$ cat src/rtl/trig_sched.sv
// trig_sched: star-trigger scheduler.
// A CPU-programmed table of timed events is played back against a local
// timer. Each event drives a channel mask onto o_star for max(width,1)
// cycles.
//
// Ports:
//   clk, rst                 single clock, synchronous active-high reset
//   psel/penable/pwrite      APB slave control
//   paddr[7:0], pwdata[31:0] APB byte address / write data
//   prdata[31:0]             registered read data (captured in setup phase)
//   pready                   always 1
//   ext_start                asynchronous external start level
//   o_star[N_CH-1:0]         registered trigger pulses
//   busy                     sequencer not idle
//   irq                      one-cycle pulse on sequence completion
//
// Register map:
//   0x00 CTRL   [0] START (self-clearing), [1] ABORT (self-clearing), [2] LOOP
//   0x04 STATUS [0] busy, [1] DONE (W1C), [2] LATE (W1C), [11:8] entry index
//   0x08 COUNT  0x0C WIDX  0x10 TS (staging)
//   0x14 ENTRY  write-only; commits {TS, mask, width} to table[WIDX]
//
// Build option: define TRIG_SCHED_EXT_START_EN to let a synchronized rising
// edge of ext_start act as CTRL.START.
module trig_sched #(
  parameter int unsigned N_CH  = 17,
  parameter int unsigned DEPTH = 16,
  parameter int unsigned TS_W  = 32,
  parameter int unsigned PW_W  = 8
) (
  input  logic            clk,
  input  logic            rst,
  input  logic            psel,
  input  logic            penable,
  input  logic            pwrite,
  input  logic [7:0]      paddr,
  input  logic [31:0]     pwdata,
  output logic [31:0]     prdata,
  output logic            pready,
  input  logic            ext_start,
  output logic [N_CH-1:0] o_star,
  output logic            busy,
  output logic            irq
);

  localparam int unsigned IDX_W = (DEPTH > 1) ? $clog2(DEPTH) : 1;
  localparam int unsigned CNT_W = $clog2(DEPTH + 1);

  typedef enum logic [2:0] {
    S_IDLE,
    S_LOAD,
    S_WAIT,
    S_FIRE,
    S_DONE
  } state_t;

  state_t state_q, state_d;

  logic             loop_q;
  logic             done_q;
  logic             late_q;
  logic [CNT_W-1:0] count_q;
  logic [IDX_W-1:0] widx_q;
  logic [TS_W-1:0]  ts_stage_q;
  logic [IDX_W-1:0] idx_q;
  logic [TS_W-1:0]  timer_q;
  logic [PW_W-1:0]  fire_cnt_q;

  logic [TS_W-1:0]  tbl_ts   [DEPTH];
  logic [N_CH-1:0]  tbl_mask [DEPTH];
  logic [PW_W-1:0]  tbl_w    [DEPTH];

  logic             wr_en, rd_setup, cfg_wr, entry_wr;
  logic             ctrl_start, abort_req, start_req, ext_edge;
  logic [CNT_W-1:0] idx_nxt;
  logic [TS_W-1:0]  cur_ts;
  logic [PW_W-1:0]  cur_w;
  logic [31:0]      rd_val;

  assign pready   = 1'b1;
  assign busy     = (state_q != S_IDLE);
  assign wr_en    = psel & penable & pwrite;
  assign rd_setup = psel & ~penable & ~pwrite;
  // Table/config registers are frozen while a sequence is running.
  assign cfg_wr   = wr_en & ~busy;
  assign entry_wr = cfg_wr & (paddr == 8'h14) & ~rst;

  assign ctrl_start = wr_en & (paddr == 8'h00) & pwdata[0];
  assign abort_req  = wr_en & (paddr == 8'h00) & pwdata[1];
  assign start_req  = ctrl_start | ext_edge;

  assign cur_ts  = tbl_ts[idx_q];
  assign cur_w   = tbl_w[idx_q];
  assign idx_nxt = CNT_W'(idx_q) + CNT_W'(1);

`ifdef TRIG_SCHED_EXT_START_EN
  // Two synchronizer flops plus one history flop for the edge detector.
  logic [2:0] ext_sync_q;

  always_ff @(posedge clk) begin
    if (rst) ext_sync_q <= '0;
    else     ext_sync_q <= {ext_sync_q[1:0], ext_start};
  end

  assign ext_edge = ext_sync_q[1] & ~ext_sync_q[2];
`else
  logic unused_ext;
  assign unused_ext = ext_start;
  assign ext_edge   = 1'b0;
`endif

  logic unused_pwdata;
  assign unused_pwdata = ^pwdata;

  // Next-state logic. ABORT overrides every transition, including START.
  always_comb begin
    state_d = state_q;
    unique case (state_q)
      S_IDLE: if (start_req) state_d = S_LOAD;
      S_LOAD: state_d = (count_q == '0) ? S_DONE : S_WAIT;
      // ">=" folds the on-time and late cases into one transition.
      S_WAIT: if (timer_q >= cur_ts) state_d = S_FIRE;
      S_FIRE: begin
        if (fire_cnt_q == '0) state_d = (idx_nxt < count_q) ? S_WAIT : S_DONE;
      end
      S_DONE: state_d = loop_q ? S_LOAD : S_IDLE;
      default: state_d = S_IDLE;
    endcase
    if (abort_req) state_d = S_IDLE;
  end

  // Sequencer datapath and register file.
  always_ff @(posedge clk) begin
    if (rst) begin
      state_q    <= S_IDLE;
      loop_q     <= 1'b0;
      done_q     <= 1'b0;
      late_q     <= 1'b0;
      count_q    <= '0;
      widx_q     <= '0;
      ts_stage_q <= '0;
      idx_q      <= '0;
      timer_q    <= '0;
      fire_cnt_q <= '0;
      o_star     <= '0;
      irq        <= 1'b0;
      prdata     <= '0;
    end else begin
      state_q <= state_d;
      irq     <= (state_q == S_DONE) & ~abort_req;
      // o_star follows the state being entered, so a pulse starts the cycle
      // after the matching compare and drops as soon as FIRE is left.
      o_star  <= (state_d == S_FIRE) ? tbl_mask[idx_q] : '0;

      unique case (state_q)
        S_LOAD: begin
          timer_q <= '0;
          idx_q   <= '0;
        end
        S_WAIT, S_FIRE: begin
          if (timer_q != '1) timer_q <= timer_q + TS_W'(1);
        end
        default: ;
      endcase

      if (state_q == S_WAIT && state_d == S_FIRE) begin
        fire_cnt_q <= (cur_w == '0) ? '0 : cur_w - PW_W'(1);
        if (timer_q != cur_ts) late_q <= 1'b1;
      end else if (state_q == S_FIRE) begin
        if (fire_cnt_q == '0) idx_q <= idx_q + IDX_W'(1);
        else                  fire_cnt_q <= fire_cnt_q - PW_W'(1);
      end

      if (wr_en && paddr == 8'h00) loop_q <= pwdata[2];
      if (wr_en && paddr == 8'h04) begin
        if (pwdata[1]) done_q <= 1'b0;
        if (pwdata[2]) late_q <= 1'b0;
      end
      if (state_q == S_DONE && !abort_req) done_q <= 1'b1;

      if (cfg_wr) begin
        unique case (paddr)
          8'h08:   count_q    <= pwdata[CNT_W-1:0];
          8'h0C:   widx_q     <= pwdata[IDX_W-1:0];
          8'h10:   ts_stage_q <= pwdata[TS_W-1:0];
          8'h14:   widx_q     <= widx_q + IDX_W'(1);
          default: ;
        endcase
      end

      if (rd_setup) prdata <= rd_val;
    end
  end

  // Event table: not reset, written only through ENTRY.
  always_ff @(posedge clk) begin
    if (entry_wr) begin
      tbl_ts[widx_q]   <= ts_stage_q;
      tbl_mask[widx_q] <= pwdata[N_CH-1:0];
      tbl_w[widx_q]    <= pwdata[24 +: PW_W];
    end
  end

  // Read mux; ENTRY is write-only and reads as zero like unmapped space.
  always_comb begin
    rd_val = '0;
    unique case (paddr)
      8'h00: rd_val[2] = loop_q;
      8'h04: begin
        rd_val[0]          = busy;
        rd_val[1]          = done_q;
        rd_val[2]          = late_q;
        rd_val[8 +: IDX_W] = idx_q;
      end
      8'h08:   rd_val[CNT_W-1:0] = count_q;
      8'h0C:   rd_val[IDX_W-1:0] = widx_q;
      8'h10:   rd_val[TS_W-1:0]  = ts_stage_q;
      default: ;
    endcase
  end

endmodule

$ cat config.mk
export PLATFORM = asap7
export DESIGN_NAME = trig_sched
export DESIGN_NICKNAME = d
export VERILOG_FILES = /design/src/rtl/trig_sched.sv
export SDC_FILE = /design/constraint.sdc
export NUM_CORES = 1
export LEC_CHECK = 0
export ABC_AREA = 0
export BUFFER_PORTS_ARGS = -buffer_cell BUFx4_ASAP7_75t_R
export CORE_MARGIN = 2
export CORE_UTILIZATION = 60
export CORNER = BC
export DETAILED_ROUTE_END_ITERATION = 10
export GPL_ROUTABILITY_DRIVEN = 1
export PLACE_DENSITY = 0.79
export SLEW_MARGIN = 10
export SYNTH_ARGS = -nofsm -noshare
export SYNTH_HDL_FRONTEND = slang
export SYNTH_SLANG_ARGS = --single-unit
$ cat constraint.sdc
# times in ps, capacitances in fF
create_clock -name clk -period 510 [get_ports clk]
set_clock_uncertainty 20 [all_clocks]
set_input_delay 0 -clock clk [delete_from_list [all_inputs] [get_ports clk]]
set_output_delay 0 -clock clk [all_outputs]
set_load 5 [all_outputs]
==> results of run 1 <==
## worst reg2reg max path, delay by kind of cell, from the launching register on
family	cells	stage delay (ps)
and+or+nand+nor	3	124
DFF	1	65
AOI/OAI and AO/OA	9	200
xor gates and xnor gates	1	31
buffers and inverters	2	49
## worst max path at each step
stage | end | depth (start not counted)
final | o_star[7] | 15
after global routing | fire_cnt_q[6] | 14
after CTS | fire_cnt_q[0] | 14
after detailed placement | fire_cnt_q[6] | 14
after global placement | fire_cnt_q[6] | 14
after floorplan | o_star[10] | 17
## kinds of logic after synthesis
group | Yosys count | synth area share, %
AOI/OAI and AO/OA | 1824 | 27.1
xor gates and xnor gates | 23 | 0.506
adders and majority gates | 7 | 0.125
buffers and inverters | 957 | 8.04
DFF | 1053 | 41.9
other | 1 | 0.00597
and+or+nand+nor | 1847 | 22.3
## layout make-up
class | count | area [sq um] | area share, %
Clock buffer | 89 | 22.5 | 2.91
Clock inverter | 11 | 1.22 | 0.159
Inverter | 407 | 17.9 | 2.31
Multi-Input combinational cell | 3701 | 368 | 47.6
Sequential cell | 1053 | 307 | 39.8
Tap cell | 321 | 9.36 | 1.21
Tie cell | 1 | 0.0437 | 0.00566
Timing Repair Buffer | 548 | 46.9 | 6.07
## cells in the mapped netlist, types with 7 or more instances
| master | instances |
|---|---|
| NOR3x1 | 10 |
| XNOR2x2 | 16 |
| OA211x2 | 395 |
| OR4x1 | 22 |
| BUFx2 | 520 |
| OA21x2 | 567 |
| OAI21x1 | 40 |
| OR5x1 | 12 |
| AOI21x1 | 418 |
| OR3x1 | 194 |
| MAJx2 | 7 |
| BUFx3 | 20 |
| OR2x2 | 37 |
| NOR2x1 | 88 |
| AO33x2 | 7 |
| AND4x1 | 7 |
| AO21x1 | 316 |
| OA33x2 | 7 |
| AOI211x1 | 7 |
| AND2x2 | 317 |
| AND3x1 | 353 |
| BUFx6f | 8 |
| DFFHQNx1 | 1053 |
| AOI22x1 | 21 |
| AO22x1 | 17 |
| INVx1 | 406 |
| NAND2x1 | 801 |
## where the power goes
| group | switching, uW | internal [uW] | total (uW) | leakage, uW |
|---|---|---|---|---|
| Sequential | 2.78 | 3100 | 3110 | 0.145 |
| Combinational | 63.1 | 60.8 | 124 | 0.422 |
| Clock | 1130 | 1250 | 2370 | 0.0228 |
| Total | 1190 | 4410 | 5600 | 0.590 |
## per-stage QoR
stage | util [%] | cell area [sq um] | hold WS [ps]
global placement | 60.1 | 724 | 8.00
detailed placement | 60.1 | 724 | 8.02
CTS | 64.1 | 773 | 0.0417
finish | 64.1 | 773 | 6.88
floorplan | - | 732 | -16.4
global route | 64.1 | 773 | 2.84
## metal layers
metal / share of wire [%] / track usage, % / routed length (um) / vias to the layer above
M1: - / - / - / 19300
M2: 35 / 33.4 / 6360 / 29000
M3: 49 / 28.1 / 8780 / 4111
M4: 14 / 3.17 / 2570 / 310
M5: 1.8 / 1.74 / 326 / 11
M6: 0.028 / 0 / 5 / 0
M7: 0 / 0 / 0 / -
## flip-flops by register name (all words and copies together) (netlist names)
| name | flops |
|---|---|
| irq | 1 |
| o_star | 17 |
| fire_cnt_q | 8 |
| tbl_w | 128 |
| ts_stage_q | 32 |
| tbl_ts | 512 |
| widx_q | 4 |
| count_q | 5 |
| state_q | 3 |
| late_q | 1 |
| timer_q | 32 |
| loop_q | 1 |
| prdata | 32 |
| idx_q | 4 |
| done_q | 1 |
| tbl_mask | 272 |
## what timing repair did
action,in CTS,in global routing
setup buffers,0,0
resized for setup,0,0
hold buffers,341,0
hold endpoints to repair,499,0
==> summary.txt, run 1 <==
outcome -> finished, final reports clean
CTS buffer count -> 53
Synth Area per Inst -> 0.128 sq um
Post-synth ARST share -> 0%
Worst Path Max Fanout -> 66
die area -> 0.00152 sq mm
DRT iter0 DRCs -> 1391
CP Class -> register to register
P&R area growth vs syn -> 5.48%
PortBufs -> 95
#FFs+latches synth -> 1053
max cap viols -> 0
syn_nets -> 5758
Final Non-Filler Cells -> 6131
top_reg_cell synth -> DFFHQNx1
clock latency on the worst-skew pair -> 87 ps
reg-to-reg critical path startpoint -> idx_q[0]
gpl congestion -> 0.586
clk slew on worst S/H paths -> 16 ps
HPWL after detailed placement -> 10200 um
Critical-path top delay cell -> DFFHQNx3
Top delay family on crit path -> compound AO/OA/AOI/OAI gates
most frequent cells in the layout -> DFFHQNx1 (1049), NAND2x1 (789), OA21x2 (567)
Rows -> 128
commonest non-fill, non-tap cell in the layout -> DFFHQNx1
clock period minus worst slack -> 498 ps
hold path start -> pwdata[1]
DRC Markers -> 0
unrepaired setup endpoints after global routing -> no
CORE AREA -> 0.00121 sq mm
top cells by area, synth -> DFFHQNx1 (42%), NAND2x1 (9.6%), OA21x2 (7.9%), AOI21x1 (6.7%), OA211x2 (6.3%)
crit path launch -> idx_q[0]
First-pass DRT Iterations -> 4
crit path buf inv count -> 2
Leak Pwr -> 0.590 uW
gate count after technology mapping -> 5712
post-synth top area share -> 41.9%
CP arrival -> 549 ps
CP Launch Type -> register
hold path endpoint -> tbl_mask[2][1]
Die Y -> 38.9 um
Hold Crit Depth -> 7
share of cells above drive strength 1 -> 35.2%
CTS Sinks -> 1053
crit path capture type -> register
DR vias -> 52700
Yosys cell types -> 43
fmax -> 2010 MHz
Synth area leader -> DFFHQNx1
fin nets -> 5811
H-tree Lvls -> 2
PwrDens -> 7250 mW/mm^2
Routed Antenna Nets -> 0
Total GRT Usage -> 13.7%
placed insts -> 5690
die width -> 38.9 um
Final setup viols -> 0
fillcell total -> 5832
first-pass GRT wire length -> 26600 um
Setup WS post-layout -> 12.2 ps
R2R Path End -> o_star[7]
Max-slew headroom -> 21.2%
drt wl/cell -> 2.94 um
synthesized area -> 732 sq um
r2r worst-path depth -> 15
Via density -> 8.60
I/O Pins -> 98
vias in the first global route -> 45600
pre-CTS setup slack -> 30.7 ps
period utilization -> 97.6%
final WL -> 18000 um
pins over their slew limit -> 0
HP Class -> input port to register
CP max stage delay -> 65 ps
pin count of the biggest net entering global routing -> 113
Seq/Total Area, Yosys -> 41.9%
Peak VDD IR -> 4380 uV
antenna fix cells -> 0
most used cell, CP -> OA21x2
Max Root-Sink Buffers -> 3
Starting Density -> 60.8%
Final Hold Fails -> 0
CTS root buffer -> BUFx8
global route total overflow -> 0
CP cell instances -> BUFx6f > AND2x2 > AO21x1 > AO22x1 > AO221x1 > OAI21x1 > XNOR2x2 > OR4x1 > OA221x2 > OA21x2 > OA21x2 > OA21x2 > NOR2x1 > BUFx3 > OA21x2
WP data required -> 562 ps
Power Total -> 5600 uW
CTS tree -> done
Warnings, synthesis -> 1
Worst-Margin Slew -> 252 ps
total negative slack -> 0 ps
reg-to-reg slack, setup -> 12 ps
(Power assumes the default switching activity.)
==> run 2: changes to the inputs <==
--- a/config.mk
+++ b/config.mk
@@ -12,6 +12,7 @@
 export CORNER = BC
 export DETAILED_ROUTE_END_ITERATION = 10
 export GPL_ROUTABILITY_DRIVEN = 1
+export GPL_TIMING_DRIVEN = 0
 export PLACE_DENSITY = 0.79
 export SLEW_MARGIN = 10
 export SYNTH_ARGS = -nofsm -noshare
==> summary.txt, run 2 (same netlist as run 1, synthesis figures left out) <==
pre-CTS setup slack -> -2.70 ps
CTS root buffer -> BUFx8
I/O Pins -> 98
Peak VDD IR -> 4370 uV
share of cells above drive strength 1 -> 39.5%
R2R Path End -> o_star[4]
CP Class -> register to register
fin nets -> 6265
H-tree Lvls -> 2
CP arrival -> 567 ps
die area -> 0.00152 sq mm
CORE AREA -> 0.00121 sq mm
unrepaired setup endpoints after global routing -> no
first-pass GRT wire length -> 32500 um
outcome -> finished, violations left
Routed Antenna Nets -> 0
most frequent cells in the layout -> DFFHQNx1 (1053), BUFx2 (889), NAND2x1 (801)
Via density -> 8.89
pins over their slew limit -> 0
Die Y -> 38.9 um
Leak Pwr -> 0.621 uW
die width -> 38.9 um
placed insts -> 6126
Critical-path top delay cell -> DFFHQNx1
Starting Density -> 60.8%
crit path launch -> idx_q[1]
WP data required -> 564 ps
P&R area growth vs syn -> 9.39%
gpl congestion -> 0.668
CTS tree -> done
HPWL after detailed placement -> 17000 um
vias in the first global route -> 49500
CTS Sinks -> 1053
area occupied by multi-input gates -> 367 sq um
final WL -> 23600 um
Power Total -> 5660 uW
DRT iter0 DRCs -> 1485
pin count of the biggest net entering global routing -> 26
CTS buffer count -> 53
crit path capture type -> register
max cap viols -> 0
PwrDens -> 7060 mW/mm^2
total negative slack -> -10.6 ps
number of flip-flops under the largest register name -> 512
fillcell total -> 6252
commonest non-fill, non-tap cell in the layout -> DFFHQNx1
DRC Markers -> 0
global route total overflow -> 0
Worst Path Max Fanout -> 10
Total GRT Usage -> 17.8%
Setup Buffers After CTS -> 0
drt wl/cell -> 3.59 um
DR vias -> 58500
top flop regs -> tbl_ts: 512 flops, tbl_mask: 272 flops, tbl_w: 128 flops
Worst-Margin Slew -> 120 ps
clock latency on the worst-skew pair -> 92 ps
fmax -> 1950 MHz
Final Hold Fails -> 0
HP Class -> input port to register
Final setup viols -> 8
storage element area -> 307 sq um
First-pass DRT Iterations -> 4
final core utilization -> 66.5%
crit path buf inv count -> 5
reg-to-reg slack, setup -> -3 ps
antenna fix cells -> 0
Max-slew headroom -> 62.6%
CP max stage delay -> 37 ps
clock period minus worst slack -> 513 ps
CP cell instances -> BUFx3 > BUFx6f > AND2x2 > BUFx2 > BUFx2 > AO22x1 > AO221x1 > OAI21x1 > XNOR2x2 > OR4x1 > OA221x2 > OA21x2 > OA21x2 > OA21x2 > NOR2x2 > BUFx3 > OA21x2
Setup WS post-layout -> -2.95 ps
violated checks -> negative setup slack
reg-to-reg critical path startpoint -> idx_q[1]
PortBufs -> 93
critical path depth in cells -> 17
Largest Register -> tbl_ts
CP Launch Type -> register
Top delay family on crit path -> compound AO/OA/AOI/OAI gates
r2r worst-path depth -> 17
CP endpoint -> o_star[4]
Final Non-Filler Cells -> 6581
most used cell, CP -> OA21x2
Max Root-Sink Buffers -> 3
Rows -> 128
clk slew on worst S/H paths -> 23 ps
period utilization -> 101%
## run 2: changes by cell type in the layout (fill, tap and decap cells not counted), sizes merged
cell	delta
BUF	+454
INV	-3
CKINVDC	-1
## run 2: how the worst min path moves through the flow
stage                          start               to  slack [ps]  depth (start not counted)
final                            rst           done_q           5                         10
after CTS                  pwdata[1]   tbl_mask[1][1]           2                          8
after global routing             rst           done_q           6                         10
after detailed placement  pwdata[23]   ts_stage_q[23]           8                          2
after global placement    pwdata[19]   ts_stage_q[19]           8                          2
after floorplan           pwdata[10]  tbl_mask[0][10]         -16                          1
## run 2: area by class of cell
type,count,share of cell area (%)
clock inverters,7,0.0892
clock buffers,89,2.87
multi-input cells,3701,45.7
plain buffers,549,5.12
inverters,407,2.23
tie cells,1,0.00546
repair buffers,453,4.46
well taps,321,1.17
flip-flops and latches,1053,38.3
## run 2: power breakdown
part	total [uW]	switching, uW	internal [uW]
clock	2420	1150	1270
combinational	136	69.5	66.1
sequential	3100	2.42	3100
## run 2: what timing repair did
action                                  4_1_cts  5_1_grt
endpoints found under the setup margin       10       12
gates resized for setup                       2        1
endpoints found under the hold margin       546        0
hold buffers                                360        0
## run 2: tightest hold or removal path: stages
cell and delay [ps]:
BUFx2 10, BUFx2 12, BUFx2 12, BUFx4 16
BUFx2 13, BUFx2 15, BUFx2 18, OR3x1 12
INVx1 4, OR2x2 15
## run 2: metrics by stage
stage | area (sq um) | hold slack (ps)
after floorplan | 732 | -16.4
after global placement | 751 | 8.02
after detailed placement | 751 | 8.05
after CTS | 801 | 1.55
after global routing | 801 | 6.25
final | 801 | 4.66
## run 2: layer usage
| layer | track usage [%] | wire length (um) |
|---|---|---|
| M2 | 37.6 | 7040 |
| M3 | 37.0 | 11500 |
| M4 | 7.52 | 4130 |
| M5 | 4.55 | 938 |
| M6 | 0.0562 | 37 |
| M7 | 0.0400 | 6 |
==> run 3: changes to the inputs <==
--- a/config.mk
+++ b/config.mk
@@ -7,6 +7,7 @@
 export LEC_CHECK = 0
 export ABC_AREA = 0
 export BUFFER_PORTS_ARGS = -buffer_cell BUFx4_ASAP7_75t_R
+export CAP_MARGIN = 20
 export CORE_MARGIN = 2
 export CORE_UTILIZATION = 60
 export CORNER = BC
@@ -18,3 +19,4 @@
 export SYNTH_ARGS = -nofsm -noshare
 export SYNTH_HDL_FRONTEND = slang
 export SYNTH_SLANG_ARGS = --single-unit
+export TNS_END_PERCENT = 20
==> constraint.sdc (replaced) <==
# times in ps, capacitances in fF
create_clock -name clk -period 580 [get_ports clk]
set_clock_uncertainty 20 [all_clocks]
set_input_delay 0 -clock clk [delete_from_list [all_inputs] [get_ports clk]]
set_output_delay 0 -clock clk [all_outputs]
set_load 5 [all_outputs]
==> summary.txt, run 3 (same netlist as run 1, synthesis figures left out) <==
outcome -> finished, final reports clean
CTS tree -> done
M3 Usage GRT -> 37.0%
Peak VDD IR -> 3830 uV
final WL -> 23600 um
fmax -> 1870 MHz
Max Root-Sink Buffers -> 3
Max-slew headroom -> 61.5%
PwrDens -> 6210 mW/mm^2
I/O Pins -> 98
CTS Sinks -> 1053
period utilization -> 92.1%
Total GRT Usage -> 17.8%
CORE AREA -> 0.00121 sq mm
die width -> 38.9 um
Critical-path top delay cell -> DFFHQNx1
Final Hold Fails -> 0
Switching Share -> 21.5%
Worst Path Max Fanout -> 10
Routed Antenna Nets -> 0
fin nets -> 6266
Comb pwr share -> 2.4%
most used cell, CP -> OA21x2
First-pass DRT Iterations -> 6
number of flip-flops under the largest register name -> 512
total negative slack -> 0 ps
gpl congestion -> 0.668
commonest non-fill, non-tap cell in the layout -> DFFHQNx1
die area -> 0.00152 sq mm
HPWL after detailed placement -> 17000 um
max cap viols -> 0
Leak Pwr -> 0.621 uW
CTS buffer count -> 53
most frequent cells in the layout -> DFFHQNx1 (1053), BUFx2 (891), NAND2x1 (801)
crit path buf inv count -> 4
pin count of the biggest net entering global routing -> 26
Starting Density -> 60.8%
unrepaired setup endpoints after global routing -> no
DRT iter0 DRCs -> 1503
antenna fix cells -> 0
share of cells above drive strength 1 -> 39.5%
Top delay family on crit path -> compound AO/OA/AOI/OAI gates
Via density -> 8.88
CP arrival -> 588 ps
clk slew on worst S/H paths -> 19 ps
Largest Register -> tbl_ts
first-pass GRT wire length -> 32500 um
top flop regs -> tbl_ts: 512 flops, tbl_mask: 272 flops, tbl_w: 128 flops
switching pwr -> 1070 uW
Die Y -> 38.9 um
grt M2 use -> 37.6%
busiest layer in global routing -> M2
final core utilization -> 66.5%
P&R area growth vs syn -> 9.39%
PortBufs -> 93
vias in the first global route -> 49500
drt wl/cell -> 3.59 um
Worst-Margin Slew -> 123 ps
Pint -> 3910 uW
pins over their slew limit -> 0
Rows -> 128
CP Class -> register to register
Clk network pwr share -> 42.8%
CP Launch Type -> register
M4 Track Usage GR -> 7.52%
CP cell instances -> INVx1 > BUFx2 > BUFx2 > AO21x1 > AO22x1 > AO221x1 > OAI21x1 > XNOR2x2 > OR4x1 > OA221x2 > OA21x2 > OA21x2 > OA21x2 > NOR2x1 > BUFx3 > OA21x2
clock period minus worst slack -> 534 ps
crit path capture type -> register
DR vias -> 58400
Seq pwr share -> 54.8%
clock latency on the worst-skew pair -> 90 ps
CTS root buffer -> BUFx8
global route total overflow -> 0
HP Class -> input port to register
H-tree Lvls -> 2
CP max stage delay -> 48 ps
Final setup viols -> 0
DRC Markers -> 0
WP data required -> 633 ps
## run 3: cell count changes in the layout (fill, tap and decap cells not counted)
| cell | delta |
|---|---|
| BUFx2 | +2 |
| BUFx3 | -1 |
| INVx1 | +1 |
| INVx2 | -1 |
| NOR2x1 | +1 |
| NOR2x2 | -1 |
## run 3: path summary, 6_finish.rpt
path                                     from               to  slack, ps  cells past startpoint
worst max register to register       idx_q[0]        o_star[4]         46                     16
worst min register to register  tbl_ts[10][4]    tbl_ts[10][4]         15                      1
worst max-delay path                 idx_q[0]        o_star[4]         46                     16
worst min-delay path                pwdata[7]  tbl_mask[13][7]          7                      9
## run 3: power by group through the flow
stage | logic (uW) | clock network [uW] | registers [uW]
global route | 122 | 2170 | 2730
detailed placement | 75.2 | 0 | 2830
global placement | 75.0 | 0 | 2830
floorplan | 42.8 | 0 | 2830
CTS | 116 | 2090 | 2740
finish | 120 | 2130 | 2730
## run 3: final cells by class
class | instances | area (sq um)
Fill cell | 6256 | 404
Multi-Input combinational cell | 3701 | 366
Sequential cell | 1053 | 307
Buffer | 550 | 41.1
Timing Repair Buffer | 453 | 35.7
Clock buffer | 89 | 23.0
Inverter | 407 | 17.8
Tap cell | 321 | 9.36
Clock inverter | 7 | 0.714
Tie cell | 1 | 0.0437
## run 3: routing by layer
layer,routed length [um],up-vias
M1,-,20300
M6,39,2
M4,4160,635
M3,11500,5760
M5,933,35
M2,7010,31800
M7,6,-
## run 3: repair_timing
item,CTS,global route
resized for setup,0,0
setup endpoints to repair,0,0
hold buffers,360,0
setup buffers,0,0
hold endpoints to repair,541,0
## run 3: worst register-to-register path: stages (launching register included)
cell and delay [ps]:
DFFHQNx1 48, INVx1 32, BUFx2 36, BUFx2 35, AO21x1 34, AO22x1 21, AO221x1 31, OAI21x1 20
XNOR2x2 29, OR4x1 30, OA221x2 25, OA21x2 24, OA21x2 26, OA21x2 19, NOR2x1 31, BUFx3 38
OA21x2 25
## run 3: metrics by stage
step | hold WS [ps] | total power (uW) | setup WS [ps] | instances | instance area (sq um)
3_5_place_dp | 8.05 | 2910 | 67.3 | 6126 | 751
2_1_floorplan | -16.4 | 2870 | 169 | 5712 | 732
6_report | 6.86 | 4980 | 45.8 | 6582 | 801
4_1_cts | 1.55 | 4950 | 64.6 | 6582 | 801
5_1_grt | 6.25 | 5020 | 50.5 | 6582 | 801
3_3_place_gp | 8.02 | 2910 | 65.0 | 6126 | 751
